$ cat config.mk
export PLATFORM = asap7
export DESIGN_NAME = grid_cursor_ctrl
export DESIGN_NICKNAME = d
export VERILOG_FILES = /design/src/rtl/grid_cursor_ctrl.sv
export SDC_FILE = /design/constraint.sdc
export NUM_CORES = 1
export LEC_CHECK = 0
export ABC_AREA = 1
export ABC_CLOCK_PERIOD_IN_PS = 780
export BUFFER_PORTS_ARGS = -buffer_cell BUFx2_ASAP7_75t_R
export CORE_ASPECT_RATIO = 1.5
export CORE_MARGIN = 2
export CORE_UTILIZATION = 40
export CORNER = BC
export DETAILED_ROUTE_END_ITERATION = 6
export GPL_ROUTABILITY_DRIVEN = 0
export PLACE_DENSITY_LB_ADDON = 0.15
export SYNTH_ARGS = -nofsm -noshare
export SYNTH_HDL_FRONTEND = slang
export SYNTH_SLANG_ARGS = --single-unit
$ cat constraint.sdc
# times in ps, capacitances in fF
create_clock -name clk -period 780 [get_ports clk]
set_input_delay 156 -clock clk [delete_from_list [all_inputs] [get_ports clk]]
set_output_delay 156 -clock clk [all_outputs]
set_load 1 [all_outputs]
$ cat src/rtl/grid_cursor_ctrl.sv
// rtl/grid_cursor_ctrl.sv - debounced push-button cursor controller for a COLS x ROWS key grid
module grid_cursor_ctrl #(
  parameter int COLS         = 3,
  parameter int ROWS         = 4,
  parameter int XW           = 4,
  parameter int YW           = 4,
  parameter int INIT_X       = 1,
  parameter int INIT_Y       = 1,
  parameter int DEB_CYCLES   = 16,
  parameter int REPEAT_DELAY = 500,
  parameter int REPEAT_RATE  = 100,
  parameter int WRAP         = 0,
  parameter int CW           = 20
) (
  input  logic             clk,
  input  logic             rst_n,
  input  logic             btn_up,
  input  logic             btn_down,
  input  logic             btn_left,
  input  logic             btn_right,
  input  logic             btn_sel,
  output logic [XW-1:0]    cursor_x,
  output logic [YW-1:0]    cursor_y,
  output logic [XW+YW-1:0] cursor_idx,
  output logic             moved,
  output logic             sel_pulse
);

  localparam int NB = 5;
  localparam int IW = XW + YW;
  localparam logic [1:0] ST_IDLE   = 2'd0;
  localparam logic [1:0] ST_DELAY  = 2'd1;
  localparam logic [1:0] ST_REPEAT = 2'd2;
  localparam logic [CW-1:0] DEB_LAST  = CW'(DEB_CYCLES - 1);
  localparam logic [CW-1:0] DLY_LAST  = CW'((REPEAT_DELAY > 0) ? REPEAT_DELAY - 1 : 0);
  localparam logic [CW-1:0] RATE_LAST = CW'(REPEAT_RATE - 1);
  localparam logic [XW-1:0] X_MAX = XW'(COLS - 1);
  localparam logic [YW-1:0] Y_MAX = YW'(ROWS - 1);

  // Bit order: 0 up, 1 down, 2 left, 3 right, 4 select.
  logic [NB-1:0] raw, s1, s2, deb, deb_q, press;
  logic [CW-1:0] deb_cnt [NB];
  logic [1:0]    rep_st  [4];
  logic [CW-1:0] rep_cnt [4];
  logic [3:0]    step;
  logic [XW-1:0] nx;
  logic [YW-1:0] ny;
  logic [IW-1:0] idx_n;

  assign raw   = {btn_sel, btn_right, btn_left, btn_down, btn_up};
  assign press = deb_q & ~deb;

  always_ff @(posedge clk or negedge rst_n) begin
    if (!rst_n) begin
      s1    <= '1;
      s2    <= '1;
      deb   <= '1;
      deb_q <= '1;
      for (int i = 0; i < NB; i++) deb_cnt[i] <= '0;
    end else begin
      s1    <= raw;
      s2    <= s1;
      deb_q <= deb;
      for (int i = 0; i < NB; i++) begin
        if (s2[i] == deb[i]) begin
          deb_cnt[i] <= '0;
        end else if (deb_cnt[i] == DEB_LAST) begin
          deb[i]     <= s2[i];
          deb_cnt[i] <= '0;
        end else begin
          deb_cnt[i] <= deb_cnt[i] + 1'b1;
        end
      end
    end
  end

  // A released level forces IDLE from any state, so a step needs a fresh press.
  always_ff @(posedge clk or negedge rst_n) begin
    if (!rst_n) begin
      step <= '0;
      for (int i = 0; i < 4; i++) begin
        rep_st[i]  <= ST_IDLE;
        rep_cnt[i] <= '0;
      end
    end else begin
      for (int i = 0; i < 4; i++) begin
        step[i] <= 1'b0;
        if (deb[i]) begin
          rep_st[i]  <= ST_IDLE;
          rep_cnt[i] <= '0;
        end else begin
          case (rep_st[i])
            ST_IDLE: begin
              if (press[i]) begin
                step[i]    <= 1'b1;
                rep_cnt[i] <= '0;
                if (REPEAT_DELAY != 0) rep_st[i] <= ST_DELAY;
              end
            end
            ST_DELAY: begin
              if (rep_cnt[i] == DLY_LAST) begin
                step[i]    <= 1'b1;
                rep_st[i]  <= ST_REPEAT;
                rep_cnt[i] <= '0;
              end else begin
                rep_cnt[i] <= rep_cnt[i] + 1'b1;
              end
            end
            ST_REPEAT: begin
              if (rep_cnt[i] == RATE_LAST) begin
                step[i]    <= 1'b1;
                rep_cnt[i] <= '0;
              end else begin
                rep_cnt[i] <= rep_cnt[i] + 1'b1;
              end
            end
            default: rep_st[i] <= ST_IDLE;
          endcase
        end
      end
    end
  end

  // Opposing steps on one axis cancel; the two axes are independent.
  always_comb begin
    nx = cursor_x;
    ny = cursor_y;
    if (step[0] && !step[1]) begin
      if (cursor_y == '0) ny = (WRAP != 0) ? Y_MAX : cursor_y;
      else                ny = cursor_y - YW'(1);
    end else if (step[1] && !step[0]) begin
      if (cursor_y == Y_MAX) ny = (WRAP != 0) ? '0 : cursor_y;
      else                   ny = cursor_y + YW'(1);
    end
    if (step[2] && !step[3]) begin
      if (cursor_x == '0) nx = (WRAP != 0) ? X_MAX : cursor_x;
      else                nx = cursor_x - XW'(1);
    end else if (step[3] && !step[2]) begin
      if (cursor_x == X_MAX) nx = (WRAP != 0) ? '0 : cursor_x;
      else                   nx = cursor_x + XW'(1);
    end
    idx_n = IW'(ny) * IW'(COLS) + IW'(nx);
  end

  always_ff @(posedge clk or negedge rst_n) begin
    if (!rst_n) begin
      cursor_x   <= XW'(INIT_X);
      cursor_y   <= YW'(INIT_Y);
      cursor_idx <= IW'(INIT_Y * COLS + INIT_X);
      moved      <= 1'b0;
      sel_pulse  <= 1'b0;
    end else begin
      cursor_x   <= nx;
      cursor_y   <= ny;
      cursor_idx <= idx_n;
      moved      <= (nx != cursor_x) || (ny != cursor_y);
      sel_pulse  <= press[4];
    end
  end

endmodule

# Word level (Yosys, flattened, before mapping)
# Index checks and enable logic that the tools add are counted.
# word_totals
regBits	229
in_bits	7
out_inout_bits	18
word_cells	197
# classes
n_addsub	14
n_mul	1
n_eq_ne	42
n_mux	74
bitwise	7
n_reduce_logical	32
# ops
cell	count
2-to-1 mux 20 bit	26
one-hot mux 20 bit (3 select lines)	4
adder 20 x 1 -> 20 bit (second input constant)	9
equality test 20 x 4 -> 1 bit (second input constant)	5
equality test 20 x 7 -> 1 bit (second input constant)	4
equality test 20 x 9 -> 1 bit (second input constant)	4
2-to-1 mux 4 bit	8
2-to-1 mux 2 bit	12
inequality test 3 bit (second input constant)	8
one-hot mux 2 bit (3 select lines)	4
AND reduction 2 bit	9
2-to-1 mux 1 bit	16
nonzero test 4 bit	4
one-hot mux 1 bit (3 select lines)	4
AND reduction 3 bit	4
adder 4 x 1 -> 4 bit (second input constant)	2
equality test 2 x 1 -> 1 bit (second input constant)	4
equality test 2 bit (second input constant)	4
equality test 4 x 2 -> 1 bit (second input constant)	2
zero test 2 bit	4
zero test 4 bit	2
inequality test 2 bit (second input constant)	4
inequality test 4 bit	2
subtractor 4 x 1 -> 4 bit (second input constant)	2
9 further kinds	23

# Logic depth before layout (Yosys ltp)
# depth
ltp_word	6
mapped_depth	14
depth_no_buf	14

# Worst setup path before layout
# No wires, ideal clock.
# synth_timing
path_kind	register -> register
startpoint	register cursor_x[0]
endpoint	register cursor_idx[5]
setup_time_ps	5.4
arrival_time_ps	308.9
t_required_ps	774.6
slack_ps	465.7
stages_incl_launch_ff	15
path_buffers	1
synth_period_minus_slack_ps	314.3
cell_sequence	DFFASRHQNx1 BUFx2 INVx1 NAND2x1 AND2x2 INVx1 OA22x2 AND2x2 FAx1 INVx1 NOR3x2 FAx1 INVx1 MAJx2 MAJx2
# synth_via
elab_chain_cells	5
elab_cells_between_ends	9
classes_between	3 x add/sub; 1 x eq/ne; 4 x mux; 1 x reduce/logical
# synth_lines
element	line_no	rtl
from (decl)	22	output logic [XW-1:0] cursor_x,
from (signal assigned)	147	cursor_x <= XW'(INIT_X);
from (signal assigned)	153	cursor_x <= nx;
adder 4 x 1 -> 4 bit or equality test 4 x 2 -> 1 bit (tied branches)	140, 139	
2-to-1 mux 4 bit	139	if (cursor_x == X_MAX) nx = (WRAP != 0) ? '0 : cursor_x;
2-to-1 mux 4 bit	138	end else if (step[3] && !step[2]) begin
2-to-1 mux 4 bit (*)	135	if (step[2] && !step[3]) begin
adder 6 x 4 -> 7 bit (*)	142	idx_n = IW'(ny) * IW'(COLS) + IW'(nx);
net idx_n[5]	48	logic [IW-1:0] idx_n;
to (signal assigned)	149	cursor_idx <= IW'(INIT_Y * COLS + INIT_X);
to (signal assigned)	155	cursor_idx <= idx_n;
to (decl)	24	output logic [XW+YW-1:0] cursor_idx,
# The timed path passes the listed nets; every way through them passes the cells marked *.
# A chain may end at the register's enable or synchronous reset.

# Worst setup path after layout
# Ends and elaborated chain as after synthesis.

==> flow_summary.toml <==
[synth]
synth_cell_type_count = 48
synth_flop_cell = "DFFASRHQNx1"
synth.avg_cell_area_sq_um = 0.141
async_reset_ff_frac = 1.00
yosys_register_bits = 228
synthCells = 1356
netlist_area_sq_um = 192
yosysSeqAreaShare = 0.451
synthesis.yosys.warnings = 1

[sta]
hold_viol_final = 0
timing.slew.headroom = 0.0638
layout_min_cycle_time_ps = 339
setup_viol = 0
timing_worst_slew_pin_value_ps = 300
skew_ps = 6.32
setup_slack_ps = 441
grt_setup_unrepaired = "false"
max_freq_mhz = 2950
post-route-period-util = 0.434
setup_tns_ps = 0
slew_violations = 0
hold_slack_final_ps = 28.3

[floorplanning]
fp.coreArea_sq_um = 472
initial_utilization = 0.407
floorplan.die.height_microns = 30.8
std_cell_rows = 98
die_area_sq_um = 674
fp.dieW_microns = 21.9
io_pins = 25

[critical_path]
cp_data_arrival_time_ps = 395
timing.critical_path.mode_cell = "INVx1"
critical-path-max-stage-delay_ps = 57
rr_endpoint = "cursor_idx[5]"
worstSetupPathDepth = 13
crit_path_end = "cursor_idx[5]"
end_kind = "register"
crit_chain = "INVx1 -> NAND2x1 -> AND2x2 -> INVx1 -> OA22x2 -> AND2x2 -> FAx1 -> INVx1 -> NOR3x2 -> FAx1 -> INVx1 -> MAJx2 -> MAJx2"
reg2reg_slack_ps = 441
startpoint_type = "register"
highest_net_fanout_along_the_worst_path = 5
critical_path.top_delay_family = "adder cells"
timing.reg2reg.worst_path_depth = 13
worst_r2r_startpoint = "cursor_x[0]"
timing.critical_path.required_ps = 837
timing.setup.critical_path_class = "register to register"
critPathLaunch = "cursor_x[0]"
crit_path_top_delay_cell = "DFFASRHQNx1"
worst-path-buf-inv = 4

[clocking]
clock_latency_ps = 66
tritoncts = "built"
post_cts_resize_count = 0
cts_buffers = 14
post-cts-setup-buffer-count = 0
postCtsHoldBufs = 0
clock_tree.root_cell = "BUFx8"
cts_htree_levels = 1
worst_setup_hold_path_clk_slew_ps = 15
clock-sinks = 228
clock_tree_buffer_depth = 3

[route]
antenna_violating_nets_post_route = 0
route.detailed.vias_per_inst = 6.40
detail_route.iter0.violations = 284
drt_first_pass_iters = 3
dr_wl_cell_microns = 1.68
drt-total-wl_microns = 3040
drc = 0
route.vias.total = 11537

[global_route]
grt_remaining_overflow = 0
grt_util_all_layers = 0.0545
wire_length_of_the_first_global_routing_pass_microns = 5170
via_count_of_the_first_global_routing_pass = 11191
grt_max_degree = 107

[place]
dp_worst_setup_slack_ps = 447
numPortBuffers = 22
placed_cell_count = 1780
post_dp_cell_area_sq_um = 207
place.detailed.hpwl_microns = 2220

[final_layout]
stdcell_count = 1804
commonest_non_fill_non_tap_cells_in_the_layout = "DFFASRHQNx1, TIEHIx1, INVx1"
area_added_between_synthesis_and_finish_pct = 10.9
fin_util = 0.451
register_area_sq_um = 86.4
multi_input_gate_area_in_the_final_layout_sq_um = 92.8
antenna_diode_count = 0
layout.cell_area.non_filler_sq_um = 213
num-fill-cells = 2464
final_layout_size_suffix_gt1_frac = 0.170
final_nets = 1611

[power]
power_density_nw_per_um2 = 3070
worst_ir_drop_vdd_uv = 1550
p_leak_nw = 102
post-layout-total-power_mw = 0.654

[outcome]
status = "finished clean"

[worst_hold_path]
min_path_type = "register to register"

[run]
cap_viol_max_count = 0
-- worst reg2reg max path: cells and delay by family (launching register included) --
kind | cells | stage delay (ps)
adder cells (fa/ha/maj) | 4 | 116
AND/OR/NAND/NOR | 4 | 73
buffers and inverters | 4 | 67
flip-flops | 1 | 57
AO/OA/AOI/OAI | 1 | 19
-- synth_stat cells (all sizes together), types with 24 or more instances --
master	number	share of area
AND2	70	0.033
AND3	120	0.056
AND4	39	0.021
AO21	57	0.026
AOI21	51	0.031
BUF	24	0.012
DFFASRHQN	228	0.45
INV	229	0.053
NAND2	132	0.063
NOR2	159	0.080
OA21	30	0.016
OAI21	41	0.025
OR4	24	0.013
XOR2	42	0.035
-- routing by layer --
layer  track usage  routed length (microns)  vias up
M7               0                        0        -
M6               0                        0        0
M5         0.00970                       42        0
M4         0.00846                      108       29
M3           0.125                     1680      206
M2           0.118                     1200     6676
M1               -                        -     4626
-- state kept, by name, indices dropped and copies added, names as in the netlist --
| register | cells |
|---|---|
| s2 | 5 |
| cursor_idx | 6 |
| moved | 1 |
| deb | 5 |
| cursor_x | 4 |
| deb_cnt | 100 |
| rep_st | 8 |
| rep_cnt | 80 |
| sel_pulse | 1 |
| step | 4 |
| cursor_y | 4 |
| s1 | 5 |
| deb_q | 5 |
-- cells by family (layout without fill, tap and decap cells) --
logic type	after synthesis	in the layout	share of synthesized area
and+or+nand+nor	600	600	0.310
buffers and inverters	253	277	0.0651
DFF	228	228	0.451
AOI/OAI and AO/OA	216	216	0.126
xor gates and xnor gates	50	50	0.0419
adders and majority gates	7	7	0.00631
other	2	230	0.000456
-- how the worst min path moves through the flow --
stage | start | to | cells past startpoint
2_1_floorplan | s1[0] | s2[0] | 1
3_5_place_dp | s1[3] | s2[3] | 1
4_1_cts | s1[0] | s2[0] | 1
3_3_place_gp | s1[3] | s2[3] | 1
6_report | s1[0] | s2[0] | 1
5_1_grt | s1[0] | s2[0] | 1
-- report_power, final --
part	switching, mW	internal, mW	leakage [nW]	total, mW
registers	0.00545	0.254	23.0	0.259
logic	0.0346	0.0116	73.4	0.0463
clock network	0.158	0.190	5.42	0.348
total	0.198	0.456	102	0.654
-- cell type report --
class,instances,area share
clock buffer,20,0.0247
multi-input combinational,873,0.436
inverter,229,0.0480
tap,196,0.0269
tie,230,0.0473
timing repair buffer,24,0.00911
clock inverter,4,0.00158
sequential,228,0.406
No activity file was read; power rests on OpenSTA's default activity.
